[config.mk]
export PLATFORM = ihp-sg13g2
export DESIGN_NAME = apb_intercon_rr_flat
export DESIGN_NICKNAME = d
export VERILOG_FILES = /design/src/rtl/apb_intercon_rr_if.sv /design/src/rtl/apb_intercon_rr.sv /design/src/flat_wrapper.sv
export SDC_FILE = /design/constraint.sdc
export NUM_CORES = 1
export LEC_CHECK = 0
export BUFFER_PORTS_ARGS = -buffer_cell sg13g2_buf_1
export CAP_MARGIN = 30
export CORE_UTILIZATION = 25
export CTS_BUF_LIST = sg13g2_buf_16
export DETAILED_ROUTE_END_ITERATION = 16
export PLACE_DENSITY_LB_ADDON = 0.1
export SYNTH_ARGS = -nofsm -noshare
export SYNTH_HDL_FRONTEND = slang
export SYNTH_SLANG_ARGS = --single-unit
[constraint.sdc]
create_clock -name clk -period 1.8 [get_ports clk]
set_input_delay 0.09 -clock clk [delete_from_list [all_inputs] [get_ports clk]]
set_output_delay 0.09 -clock clk [all_outputs]
set_load 0.02 [all_outputs]
[src/rtl/apb_intercon_rr_if.sv]
// Per-master APB ports plus the shared peripheral bus of apb_intercon_rr.
// Handshake: a master requests by raising S_PSELx and holds S_PADDR/S_PWRITE/S_PWDATA stable until it sees S_PREADY.
interface apb_intercon_rr_if #(
    parameter int MASTER_PORTS = 2,
    parameter int SLAVE_PORTS  = 8,
    parameter int BUS_WIDTH    = 16
);
    logic [MASTER_PORTS*BUS_WIDTH-1:0] S_PADDR;
    logic [MASTER_PORTS-1:0]           S_PWRITE;
    logic [MASTER_PORTS-1:0]           S_PSELx;
    logic [MASTER_PORTS-1:0]           S_PENABLE;
    logic [MASTER_PORTS*BUS_WIDTH-1:0] S_PWDATA;
    logic [MASTER_PORTS*BUS_WIDTH-1:0] S_PRDATA;
    logic [MASTER_PORTS-1:0]           S_PREADY;
    logic [MASTER_PORTS-1:0]           S_PSLVERR;
    logic [BUS_WIDTH-1:0]              M_PADDR;
    logic                              M_PWRITE;
    logic                              M_PENABLE;
    logic [SLAVE_PORTS-1:0]            M_PSELx;
    logic [BUS_WIDTH-1:0]              M_PWDATA;
    logic [BUS_WIDTH-1:0]              M_PRDATA;
    logic                              M_PREADY;
    logic [1:0]                        dbg_state;

    modport slave (
        input  S_PADDR, S_PWRITE, S_PSELx, S_PENABLE, S_PWDATA, M_PRDATA, M_PREADY,
        output S_PRDATA, S_PREADY, S_PSLVERR, M_PADDR, M_PWRITE, M_PENABLE, M_PSELx,
               M_PWDATA, dbg_state
    );

    modport master (
        output S_PADDR, S_PWRITE, S_PSELx, S_PENABLE, S_PWDATA, M_PRDATA, M_PREADY,
        input  S_PRDATA, S_PREADY, S_PSLVERR, M_PADDR, M_PWRITE, M_PENABLE, M_PSELx,
               M_PWDATA, dbg_state
    );
endinterface

[src/rtl/apb_intercon_rr.sv]
// Round-robin arbiter of MASTER_PORTS APB masters onto one shared APB bus with
// address-field slave decode, decode-error and timeout responses via S_PSLVERR.
module apb_intercon_rr #(
    parameter int MASTER_PORTS = 2,
    parameter int SLAVE_PORTS  = 8,
    parameter int BUS_WIDTH    = 16,
    parameter int SEL_LSB      = 8,
    parameter int TIMEOUT      = 255
) (
    input  logic                   clk,
    input  logic                   reset,
    apb_intercon_rr_if.slave       bus
);
    localparam int SEL_W  = (SLAVE_PORTS > 1) ? $clog2(SLAVE_PORTS) : 1;
    localparam int GNT_W  = (MASTER_PORTS > 1) ? $clog2(MASTER_PORTS) : 1;
    localparam int TCNT_W = (TIMEOUT > 1) ? $clog2(TIMEOUT) : 1;
    localparam int HI_W   = BUS_WIDTH - SEL_LSB;

    typedef enum logic [1:0] {
        ST_IDLE   = 2'd0,
        ST_SETUP  = 2'd1,
        ST_ACCESS = 2'd2
    } state_t;

    state_t              state_q, state_d;
    logic [GNT_W-1:0]    grant_q, grant_d;
    logic [GNT_W-1:0]    rr_last_q, rr_last_d;
    logic [TCNT_W-1:0]   tcnt_q, tcnt_d;

    logic                req_any;
    logic [GNT_W-1:0]    winner;
    logic [GNT_W-1:0]    cand;
    logic [BUS_WIDTH-1:0] m_paddr, m_pwdata;
    logic                m_pwrite;
    logic [HI_W-1:0]     sel_hi;
    logic [SEL_W-1:0]    idx;
    logic                dec_err;
    logic [SLAVE_PORTS-1:0] m_psel;
    logic                gnt_psel, timeout, done, err;
    logic [MASTER_PORTS*BUS_WIDTH-1:0] s_prdata;
    logic [MASTER_PORTS-1:0] s_pready, s_pslverr;
    logic                unused_penable;

    assign unused_penable = ^bus.S_PENABLE;

    // Scan upward from the master after the last winner, wrapping around.
    always_comb begin
        req_any = 1'b0;
        winner  = '0;
        cand    = '0;
        for (int k = 1; k <= MASTER_PORTS; k++) begin
            cand = GNT_W'((int'(rr_last_q) + k) % MASTER_PORTS);
            if (!req_any && bus.S_PSELx[cand]) begin
                req_any = 1'b1;
                winner  = cand;
            end
        end
    end

    always_comb begin
        m_paddr  = '0;
        m_pwdata = '0;
        m_pwrite = 1'b0;
        if (state_q != ST_IDLE) begin
            m_paddr  = bus.S_PADDR[int'(grant_q)*BUS_WIDTH +: BUS_WIDTH];
            m_pwdata = bus.S_PWDATA[int'(grant_q)*BUS_WIDTH +: BUS_WIDTH];
            m_pwrite = bus.S_PWRITE[grant_q];
        end
    end

    // Address bits above the select field take part in the decode, so an address
    // beyond the populated window errors out instead of aliasing onto a slave.
    always_comb begin
        sel_hi  = m_paddr[BUS_WIDTH-1:SEL_LSB];
        idx     = m_paddr[SEL_LSB +: SEL_W];
        dec_err = (int'(sel_hi) >= SLAVE_PORTS);
        m_psel  = '0;
        if (state_q != ST_IDLE && !dec_err) m_psel[idx] = 1'b1;
    end

    always_comb begin
        gnt_psel = bus.S_PSELx[grant_q];
        timeout  = (state_q == ST_ACCESS) && (TIMEOUT != 0) &&
                   (int'(tcnt_q) == TIMEOUT - 1) && !bus.M_PREADY;
        done     = (state_q == ST_ACCESS) && gnt_psel &&
                   (bus.M_PREADY || dec_err || timeout);
        err      = dec_err || timeout;
    end

    always_comb begin
        s_prdata  = '0;
        s_pready  = '0;
        s_pslverr = '0;
        if (done) begin
            s_pready[grant_q]  = 1'b1;
            s_pslverr[grant_q] = err;
            s_prdata[int'(grant_q)*BUS_WIDTH +: BUS_WIDTH] = err ? '0 : bus.M_PRDATA;
        end
    end

    always_comb begin
        state_d   = state_q;
        grant_d   = grant_q;
        rr_last_d = rr_last_q;
        tcnt_d    = tcnt_q;
        case (state_q)
            ST_IDLE: begin
                if (req_any) begin
                    grant_d   = winner;
                    rr_last_d = winner;
                    state_d   = ST_SETUP;
                end
            end
            ST_SETUP: begin
                tcnt_d  = '0;
                state_d = gnt_psel ? ST_ACCESS : ST_IDLE;
            end
            ST_ACCESS: begin
                tcnt_d = tcnt_q + TCNT_W'(1);
                if (!gnt_psel || done) state_d = ST_IDLE;
            end
            default: state_d = ST_IDLE;
        endcase
    end

    always_ff @(posedge clk or negedge reset) begin
        if (!reset) begin
            state_q   <= ST_IDLE;
            grant_q   <= '0;
            rr_last_q <= GNT_W'(MASTER_PORTS - 1);
            tcnt_q    <= '0;
        end else begin
            state_q   <= state_d;
            grant_q   <= grant_d;
            rr_last_q <= rr_last_d;
            tcnt_q    <= tcnt_d;
        end
    end

    assign bus.M_PADDR   = m_paddr;
    assign bus.M_PWDATA  = m_pwdata;
    assign bus.M_PWRITE  = m_pwrite;
    assign bus.M_PENABLE = (state_q == ST_ACCESS);
    assign bus.M_PSELx   = m_psel;
    assign bus.S_PRDATA  = s_prdata;
    assign bus.S_PREADY  = s_pready;
    assign bus.S_PSLVERR = s_pslverr;
    assign bus.dbg_state = state_q;
endmodule

[src/flat_wrapper.sv]
// flat-port wrapper written by rule: the top's interface ports become plain ports
module apb_intercon_rr_flat 
#(
    parameter int MASTER_PORTS = 2,
    parameter int SLAVE_PORTS  = 8,
    parameter int BUS_WIDTH    = 16,
    parameter int SEL_LSB      = 8,
    parameter int TIMEOUT      = 255
)
  (clk, reset, bus_S_PADDR, bus_S_PWRITE, bus_S_PSELx, bus_S_PENABLE, bus_S_PWDATA, bus_M_PRDATA, bus_M_PREADY, bus_S_PRDATA, bus_S_PREADY, bus_S_PSLVERR, bus_M_PADDR, bus_M_PWRITE, bus_M_PENABLE, bus_M_PSELx, bus_M_PWDATA, bus_dbg_state);
  apb_intercon_rr_if #(.MASTER_PORTS(MASTER_PORTS), .SLAVE_PORTS(SLAVE_PORTS), .BUS_WIDTH(BUS_WIDTH)) bus_i ();
  input  logic clk;
  input  logic reset;
  input wire logic [$bits(bus_i.S_PADDR)-1:0] bus_S_PADDR;
  input wire logic [$bits(bus_i.S_PWRITE)-1:0] bus_S_PWRITE;
  input wire logic [$bits(bus_i.S_PSELx)-1:0] bus_S_PSELx;
  input wire logic [$bits(bus_i.S_PENABLE)-1:0] bus_S_PENABLE;
  input wire logic [$bits(bus_i.S_PWDATA)-1:0] bus_S_PWDATA;
  input wire logic [$bits(bus_i.M_PRDATA)-1:0] bus_M_PRDATA;
  input wire logic [$bits(bus_i.M_PREADY)-1:0] bus_M_PREADY;
  output wire logic [$bits(bus_i.S_PRDATA)-1:0] bus_S_PRDATA;
  output wire logic [$bits(bus_i.S_PREADY)-1:0] bus_S_PREADY;
  output wire logic [$bits(bus_i.S_PSLVERR)-1:0] bus_S_PSLVERR;
  output wire logic [$bits(bus_i.M_PADDR)-1:0] bus_M_PADDR;
  output wire logic [$bits(bus_i.M_PWRITE)-1:0] bus_M_PWRITE;
  output wire logic [$bits(bus_i.M_PENABLE)-1:0] bus_M_PENABLE;
  output wire logic [$bits(bus_i.M_PSELx)-1:0] bus_M_PSELx;
  output wire logic [$bits(bus_i.M_PWDATA)-1:0] bus_M_PWDATA;
  output wire logic [$bits(bus_i.dbg_state)-1:0] bus_dbg_state;
  assign bus_i.S_PADDR = bus_S_PADDR;
  assign bus_i.S_PWRITE = bus_S_PWRITE;
  assign bus_i.S_PSELx = bus_S_PSELx;
  assign bus_i.S_PENABLE = bus_S_PENABLE;
  assign bus_i.S_PWDATA = bus_S_PWDATA;
  assign bus_i.M_PRDATA = bus_M_PRDATA;
  assign bus_i.M_PREADY = bus_M_PREADY;
  assign bus_S_PRDATA = bus_i.S_PRDATA;
  assign bus_S_PREADY = bus_i.S_PREADY;
  assign bus_S_PSLVERR = bus_i.S_PSLVERR;
  assign bus_M_PADDR = bus_i.M_PADDR;
  assign bus_M_PWRITE = bus_i.M_PWRITE;
  assign bus_M_PENABLE = bus_i.M_PENABLE;
  assign bus_M_PSELx = bus_i.M_PSELx;
  assign bus_M_PWDATA = bus_i.M_PWDATA;
  assign bus_dbg_state = bus_i.dbg_state;
  apb_intercon_rr #(.MASTER_PORTS(MASTER_PORTS), .SLAVE_PORTS(SLAVE_PORTS), .BUS_WIDTH(BUS_WIDTH), .SEL_LSB(SEL_LSB), .TIMEOUT(TIMEOUT)) u_core (.clk(clk), .reset(reset), .bus(bus_i));
endmodule
==> key figures, run 1 <==
Outcome
  • Outcome: finished, final reports clean

GRT
  • Initial antenna violation count: 0
  • Vias in the first global route: 2343
  • Global-route wire length before repair: 15700 um
  • Total grt overflow: 0
  • All-Layer GR Usage: 0.0644
  • Largest net degree at the start of global routing: 9

Worst setup path
  • Reg2reg setup slack: 660 ps
  • Reg2Reg Depth: 7
  • Req. time, crit path: 1710 ps
  • FF-to-FF End: u_core.grant_q
  • WP data arrival: 1550 ps
  • Critical Path Fanout Max: 8
  • Startpoint Class: flop
  • RR Startpoint: u_core.bus.dbg_state[1]
  • Type of destination of the critical path: output pin
  • CP Launch Point: u_core.grant_q
  • WS Path Type: reg -> out

Logic synthesis
  • Synth Warn #: 1
  • Top post-synthesis cells by area: dfrbpq_1, and4_1, a21oi_1
  • Netlist cell types: 21
  • Register area share after synthesis: 0.194
  • Cell count after synthesis: 250
  • Register bit total from synthesis: 12
  • Synth Flop Type: dfrbpq_1
  • Commonest cells post-synth: nand2_1, a21oi_1, and4_1, nand2b_1, buf_1
  • Top-count cell post-synth: nand2_1
  • Avg Cell Area, Syn: 12.1 sq um
  • Post-Synthesis Cell Area: 3040 sq um
  • Top cell type's share of synthesized area: 0.194
  • Biggest area consumer among synthesized cells: dfrbpq_1
  • Syn_nets: 339

Clocking
  • Clk Latency, worst-skew pair: 120 ps
  • CTS tree: done
  • TritonCTS Buffers: 3
  • CTS Buffer Depth: 2
  • H-tree Lvls: 1
  • Post-CTS Setup Bufs: 0
  • Root Driver: buf_16
  • Cts hold-fix bufs: 0
  • Clock tree sinks: 12
  • Reg clk slew, reported paths: 20 ps

STA
  • RSZ-0062 raised after global routing: no
  • Count of final setup violators: 0
  • Headroom to the max-slew limit: 0.880
  • Fmax: 611 MHz
  • Final hold slack: 193 ps
  • Part of the cycle the worst path needs: 0.909
  • Tmin final: 1640 ps
  • Fin. Hold Viols: 0
  • Fin. max-slew vios: 0
  • Max-fanout violation count: 0
  • Clock Skews: 1.42 ps
  • Worst slew pin tran: 301 ps
  • Setup TNS: 0 ps

Min path
  • Worst hold endpoint: u_core.rr_last_q
  • Min-delay worst type: in -> reg
  • Min-delay src: bus_S_PSELx[0]
  • Hold Crit Depth: 3

Place
  • Placer Congestion: 0.607
  • Area after DPL: 4180 sq um
  • PortBufs: 166
  • DP HPWL: 9300 um

Routing
  • Via count: 2252
  • Drt first pass iters: 4
  • Residual DRC: 0
  • Routed len/inst: 24.0 um
  • Routed wire length: 10500 um
  • Final ANT Viol Nets: 0
  • Vias per cell: 5.17
  • DR iter-0 viols: 109

Floorplan
  • Placeable Area: 11600 sq um
  • Chip height: 145 um
  • Tapcells: 0
  • Chip Width: 145 um
  • Die footprint: 21100 sq um
  • Top Ports: 169
  • # rows: 28
  • Initial Util: 0.261

Final layout
  • Nets: 527
  • Finished Core Util: 0.371
  • Layout area overhead: 42.2%
  • Multi-input gate area: 2040 sq um
  • Filler Cell Count: 813
  • Share of post-route cells with drive strength above 1: 0.0138
  • Inserted Diodes: 0
  • Design area: 4320 sq um
  • FF/Latch Area: 590 sq um

Power and ir drop
  • Worst-case vdd ir drop: 3850 uV
  • PD cells: 558 nW/um^2
  • LEAKAGE: 0.467 uW

Flow run
  • Max-cap viol count: 0
-- worst max-delay path, stage by stage (launching register included) --
cell and delay (ps):
dfrbpq_2 240, mux2_1 190, o21ai_1 110, and3_2 200, and2_1 190, buf_1 180, and4_1 170, buf_1 130
-- placed cells by master (no fill, tap or decap), types with 2 or more instances in the layout --
master    Yosys  routed
a21oi_1      37      37
and2_1        8       7
and4_1       33      33
buf_1        16     206
buf_16        4       3
dfrbpq_1     12      11
inv_1        10      10
mux2_1        9       9
nand2_1      41      41
nand2b_1     30      30
nand3_1       5       5
nand4_1       3       3
nor2_1       10      10
nor3_1       12      12
o21ai_1      12      12
or2_1         2       2
-- metrics by stage --
step / std cells / power (uW) / setup slack (ps)
after floorplan: 250 / 1840 / 511
after detailed placement: 433 / 2100 / 167
after global placement: 433 / 2090 / 202
final: 436 / 2410 / 164
after CTS: 436 / 2430 / 20.2
after global routing: 436 / 2630 / 46.4
-- where the power goes --
group / internal [uW] / switching, uW / total, uW
Clock: 243 / 81.7 / 325
Sequential: 447 / 51.3 / 498
Combinational: 574 / 1010 / 1590
Total: 1260 / 1150 / 2410
-- layout make-up --
class,count,area share
Sequential cell,12,0.137
Clock buffer,3,0.0315
Timing Repair Buffer,206,0.346
Multi-Input combinational cell,205,0.473
Inverter,10,0.0126
-- logic make-up after synthesis --
logic type	Yosys count	synth area share
and+or+nand+nor	147	0.472
AOI/OAI and AO/OA	49	0.146
buffers and inverters	33	0.134
DFF	12	0.194
muxes	9	0.0538
-- worst max-delay path by stage --
stage,end,slack [ps],cells after the start
6_report,bus_S_PRDATA[23],160,7
5_1_grt,bus_S_PRDATA[23],50,7
4_1_cts,bus_S_PRDATA[21],20,7
3_5_place_dp,bus_S_PRDATA[21],170,7
3_3_place_gp,bus_S_PRDATA[6],200,7
2_1_floorplan,bus_S_PRDATA[25],510,9
-- metal layers --
metal   track usage  wire length [um]  vias up
Metal1            -                 -     1254
Metal2        0.164              5850      972
Metal3        0.101              4550       26
Metal4            0                82        0
Metal5            0                 0        -
-- what timing repair did --
action | in CTS | in global routing
endpoints found under the setup margin | 0 | 21
hold endpoints to repair | 0 | 0
gates resized for setup | 0 | 2
-- registers in the layout, summed over array words and instances, names as in the netlist --
name / flops
u_core.bus.dbg_state: 2
u_core.grant_q: 1
u_core.rr_last_q: 1
u_core.tcnt_q: 8
No activity file was read; power rests on OpenSTA's default activity.
==> run 2: changes to the inputs <==
==> constraint.sdc (replaced) <==
create_clock -name clk -period 1.8 [get_ports clk]
set_input_delay 0.09 -clock clk [delete_from_list [all_inputs] [get_ports clk]]
set_output_delay 0.09 -clock clk [all_outputs]
set_load 0.005 [all_outputs]
==> run 2 against run 1 <==
Net effect: cell count down 0.92%; flip-flop and latch count unchanged; clock power down 1%; critical endpoint is now bus_S_PRDATA[17]; clock skew down 1.2 ps; fmax up 0.45%; design area down 0.63%; largest power group unchanged; worst setup slack better by 7.3 ps.
==> key figures, run 2 (synthesis gave the netlist of run 1 again) <==
Min path
  • Min-delay worst type: in -> reg

STA
  • Max-fanout violation count: 0
  • Tmin final: 1630 ps
  • Setup TNS: 0 ps
  • Fmax: 614 MHz
  • Part of the cycle the worst path needs: 0.905
  • RSZ-0062 raised after global routing: no
  • Fin. Hold Viols: 0
  • Headroom to the max-slew limit: 0.894
  • Fin. max-slew vios: 0
  • Worst slew pin tran: 266 ps
  • Final hold slack: 199 ps
  • Count of final setup violators: 0
  • Clock Skews: 0.230 ps

Clocking
  • Post-CTS Resized: 0
  • CTS tree: done
  • Post-CTS Setup Bufs: 0
  • Cts hold-fix bufs: 0
  • Root Driver: buf_16
  • Clk Latency, worst-skew pair: 120 ps
  • CTS Buffer Depth: 2
  • H-tree Lvls: 1
  • Reg clk slew, reported paths: 20 ps
  • Clock tree sinks: 12
  • TritonCTS Buffers: 3

GRT
  • All-Layer GR Usage: 0.0645
  • Vias in the first global route: 2313
  • Initial antenna violation count: 0
  • Global routing usage on Metal2: 0.160
  • Global routing usage on Metal3: 0.105
  • GR peak layer: Metal2
  • Total grt overflow: 0
  • Grt Metal4 use: 0
  • Largest net degree at the start of global routing: 9
  • Global-route wire length before repair: 15700 um

Worst setup path
  • Worst path max stage delay: 240 ps
  • CP max stage cell: dfrbpq_2
  • CP Launch Point: u_core.grant_q
  • FF-to-FF End: u_core.bus.dbg_state[1]
  • Most common cell on crit path: buf_1
  • RR Startpoint: u_core.grant_q
  • Crit-path cells: mux2_1, o21ai_1, and3_2, and2_1, buf_2, buf_1, and4_1, buf_1
  • Critical Path End: bus_S_PRDATA[17]
  • Req. time, crit path: 1710 ps
  • WP data arrival: 1540 ps
  • Type of destination of the critical path: output pin
  • Critical Path Fanout Max: 8
  • Startpoint Class: flop
  • Reg2reg setup slack: 700 ps
  • Reg2Reg Depth: 5
  • WS Path Type: reg -> out

Floorplan
  • Placeable Area: 11600 sq um
  • # rows: 28
  • Initial Util: 0.261
  • Chip height: 145 um
  • Chip Width: 145 um
  • Die footprint: 21100 sq um
  • Tapcells: 0
  • Top Ports: 169

Final layout
  • Most frequent cells in the layout: buf_1, nand2_1, a21oi_1
  • Reg with most FFs: u_core.tcnt_q
  • Layout area overhead: 41.3%
  • Max reg flops: 8
  • Share of post-route cells with drive strength above 1: 0.0162
  • Nets: 523
  • Leading cell type in the layout, fill and taps excluded: buf_1
  • Inserted Diodes: 0

Routing
  • Via count: 2296
  • Routed wire length: 10500 um
  • Residual DRC: 0
  • Vias per cell: 5.31
  • Drt first pass iters: 4
  • Final ANT Viol Nets: 0
  • DR iter-0 viols: 75
  • Routed len/inst: 24.3 um

Outcome
  • Outcome: finished, final reports clean

Power and ir drop
  • Worst-case vdd ir drop: 6500 uV
  • PD cells: 505 nW/um^2
  • LEAKAGE: 0.470 uW

Flow run
  • Max-cap viol count: 0

Place
  • Placer Congestion: 0.614
  • DP HPWL: 9350 um
  • PortBufs: 166
[run 2: cell count changes in the layout (fill, tap and decap cells not counted)]
cell / previous run / this run
and2_1: 7 / 8
buf_2: 0 / 2
buf_1: 206 / 200
and2_2: 1 / 0
[run 2: metal layers]
layer / routed length, um / vias up / part of all wire
Metal3: 4730 / 15 / 0.45
Metal2: 5740 / 1032 / 0.55
Metal4: 39 / 0 / 0.0037
Metal5: 0 / - / 0
Metal1: - / 1249 / -
[run 2: cell type report]
type | count | area (sq um)
flip-flops and latches | 12 | 590
fillers | 814 | 7340
multi-input cells | 205 | 2040
clock buffers | 3 | 136
repair buffers | 202 | 1470
inverters | 10 | 54.4
[run 2: power breakdown]
group,total [uW],internal [uW],switching [uW]
Clock,321,242,78.3
Sequential,500,447,53.8
Combinational,1350,562,785
[run 2: worst min path at each step]
stage                           startpoint                      end  slack (ps)  cells past startpoint
final                       bus_S_PSELx[1]           u_core.grant_q         200                      3
after global routing        bus_S_PSELx[1]           u_core.grant_q         210                      3
after CTS                   bus_S_PSELx[1]           u_core.grant_q         190                      3
after detailed placement  u_core.rr_last_q         u_core.rr_last_q         280                      1
after global placement    u_core.rr_last_q         u_core.rr_last_q         280                      1
after floorplan                      reset  u_core.bus.dbg_state[0]         190                      0
[run 2: worst max-delay path: cells and delay by family (launching register included)]
family,cells,cell delay [ps]
and+or+nand+nor,3,510
buffers and inverters,3,370
muxes,1,190
DFF,1,240
AOI/OAI and AO/OA,1,110
[run 2: per-stage QoR]
step	cells	cell area (sq um)	total power [uW]	worst slack, ps	utilization
2_1_floorplan	250	3040	1610	573	-
3_3_place_gp	429	4150	1840	204	0.357
3_5_place_dp	429	4150	1850	164	0.357
4_1_cts	432	4290	2180	17.1	0.369
5_1_grt	432	4290	2370	11.1	0.369
6_report	432	4290	2170	172	0.369
==> run 3: changes to the inputs <==
--- a/config.mk
+++ b/config.mk
@@ -5,12 +5,13 @@
 export SDC_FILE = /design/constraint.sdc
 export NUM_CORES = 1
 export LEC_CHECK = 0
-export BUFFER_PORTS_ARGS = -buffer_cell sg13g2_buf_1
+export BUFFER_PORTS_ARGS = -buffer_cell sg13g2_buf_2
 export CAP_MARGIN = 30
 export CORE_UTILIZATION = 25
 export CTS_BUF_LIST = sg13g2_buf_16
 export DETAILED_ROUTE_END_ITERATION = 16
 export PLACE_DENSITY_LB_ADDON = 0.1
+export RECOVER_POWER = 100
 export SYNTH_ARGS = -nofsm -noshare
 export SYNTH_HDL_FRONTEND = slang
 export SYNTH_SLANG_ARGS = --single-unit
==> run 3 against run 2 <==
Net effect: sequential share of layout area fell by 0.58 points; flip-flop and latch count did not move; largest cell class unchanged; clock power barely moved; die area did not move; first-iteration DRC count rose by 49%; highest routed layer unchanged; combinational power barely moved; global-route usage rose by 0.16 points; worst setup slack improved by 21 ps; via count fell by 3.0%; critical path type unchanged.
==> key figures, run 3 (synthesis gave the netlist of run 1 again) <==
Floorplan
  • Top Ports: 169
  • Chip Width: 145 um
  • # rows: 28
  • Die footprint: 21100 sq um
  • Initial Util: 0.261
  • Placeable Area: 11600 sq um
  • Tapcells: 0
  • Chip height: 145 um

STA
  • Clock Skews: 0.725 ps
  • Max-fanout violation count: 0
  • Fin. max-slew vios: 0
  • Setup TNS: 0 ps
  • Count of final setup violators: 0
  • Worst slew pin tran: 255 ps
  • Tmin final: 1610 ps
  • Fin. Hold Viols: 0
  • RSZ-0062 raised after global routing: no
  • Headroom to the max-slew limit: 0.898
  • Fmax: 622 MHz
  • Part of the cycle the worst path needs: 0.893

Routing
  • Final ANT Viol Nets: 0
  • Drt first pass iters: 4
  • Residual DRC: 0
  • Vias per cell: 5.13
  • Routed wl Metal4: 41 um
  • Metal2 wire length: 6080 um
  • DR iter-0 viols: 112
  • Routed len/inst: 25.1 um
  • Metal3 wire len: 4750 um
  • Routed wire length: 10900 um
  • Via count: 2227

Min path
  • Min-delay src: bus_S_PSELx[0]
  • Hold Crit Depth: 3
  • Worst hold endpoint: u_core.rr_last_q
  • Min-delay worst type: in -> reg

Worst setup path
  • CP max stage cell: dfrbpq_2
  • FF-to-FF End: u_core.grant_q
  • Reg2Reg Depth: 7
  • Reg2reg setup slack: 650 ps
  • Critical Path Fanout Max: 8
  • Startpoint Class: flop
  • WP data arrival: 1520 ps
  • WS Path Type: reg -> out
  • Worst path max stage delay: 240 ps
  • Buf/Inv on CP: 7
  • Most common cell on crit path: buf_1
  • Crit-path cells: buf_2, buf_1, buf_1, buf_1, buf_1, buf_1, nand2b_1, a21oi_1, buf_1
  • Type of destination of the critical path: output pin
  • Req. time, crit path: 1710 ps
  • RR Startpoint: u_core.bus.dbg_state[0]
  • Crit-path leading delay family: buffers and inverters

Power and ir drop
  • PD cells: 489 nW/um^2
  • LEAKAGE: 0.460 uW
  • Pint: 1280 uW
  • P_sw: 907 uW
  • Logic pwr share: 0.626
  • Clock share of power: 0.146
  • Switch share: 0.414
  • Seq pwr share: 0.227
  • Worst-case vdd ir drop: 5550 uV

Final layout
  • Nets: 525
  • Most frequent cells in the layout: buf_1, buf_2, nand2_1
  • Inserted Diodes: 0
  • Leading cell type in the layout, fill and taps excluded: buf_1
  • Filler Cell Count: 821
  • Share of post-route cells with drive strength above 1: 0.237
  • Design area: 4480 sq um
  • Reg with most FFs: u_core.tcnt_q
  • Layout area overhead: 47.6%
  • Max reg flops: 8

GRT
  • Largest net degree at the start of global routing: 9
  • Total grt overflow: 0
  • Initial antenna violation count: 0
  • Global-route wire length before repair: 16000 um
  • Vias in the first global route: 2335
  • All-Layer GR Usage: 0.0661

Clocking
  • TritonCTS Buffers: 3
  • Reg clk slew, reported paths: 20 ps
  • CTS Buffer Depth: 2
  • Clock tree sinks: 12
  • Root Driver: buf_16
  • H-tree Lvls: 1
  • CTS tree: done
  • Clk Latency, worst-skew pair: 120 ps

Place
  • DP HPWL: 9490 um
  • Area after DPL: 4470 sq um
  • Placer Congestion: 0.643
  • PortBufs: 166

Flow run
  • Max-cap viol count: 0

Outcome
  • Outcome: finished, final reports clean
[run 3: worst max path at each step]
stage | endpoint | startpoint | slack (ps) | depth (start not counted)
3_3_place_gp | bus_M_PWDATA[5] | u_core.grant_q | 220 | 9
6_report | bus_M_PWDATA[8] | u_core.grant_q | 190 | 9
2_1_floorplan | bus_S_PRDATA[25] | u_core.grant_q | 570 | 8
3_5_place_dp | bus_M_PWDATA[8] | u_core.grant_q | 170 | 9
5_1_grt | bus_M_PWDATA[5] | u_core.grant_q | 30 | 9
4_1_cts | bus_M_PWDATA[8] | u_core.grant_q | 30 | 9
[run 3: worst reg2reg max path, delay by kind of cell (launching register included)]
kind,cells,stage delay [ps]
buffers and inverters,3,490
and+or+nand+nor,4,380
DFF,1,170
[run 3: final cells by class]
cell class / instances / area [sq um] / share of cell area
inverter: 10 / 54.4 / 0.0121
multi-input combinational: 205 / 2040 / 0.455
sequential: 12 / 590 / 0.132
clock buffer: 3 / 136 / 0.0304
timing repair buffer: 204 / 1660 / 0.370
[run 3: stage by stage]
stage	power [uW]	setup WS [ps]	util	cells	hold WS (ps)
after global routing	2400	34.5	0.385	434	190
after global placement	1950	219	0.384	431	279
after floorplan	1610	573	-	250	187
after CTS	2290	29.2	0.396	434	173
final	2190	193	0.385	434	182
after detailed placement	1960	171	0.384	431	281
[run 3: per-layer routing]
| layer | track usage | part of all wire |
|---|---|---|
| Metal2 | 0.168 | 0.56 |
| Metal5 | 0 | 0 |
| Metal4 | 0 | 0.0038 |
| Metal3 | 0.104 | 0.44 |
[run 3: power by group through the flow]
stage	combinational, uW	clock, uW	sequential (uW)
final	1370	320	498
after CTS	1470	326	497
after detailed placement	1470	0	499
after global placement	1460	0	498
after global routing	1560	335	507
after floorplan	1120	0	483
[run 3: timing repair]
action	CTS	global route
hold buffers	0	0
endpoints found under the setup margin	0	4
hold endpoints to repair	0	0
resized for setup	0	2
setup buffers	0	0
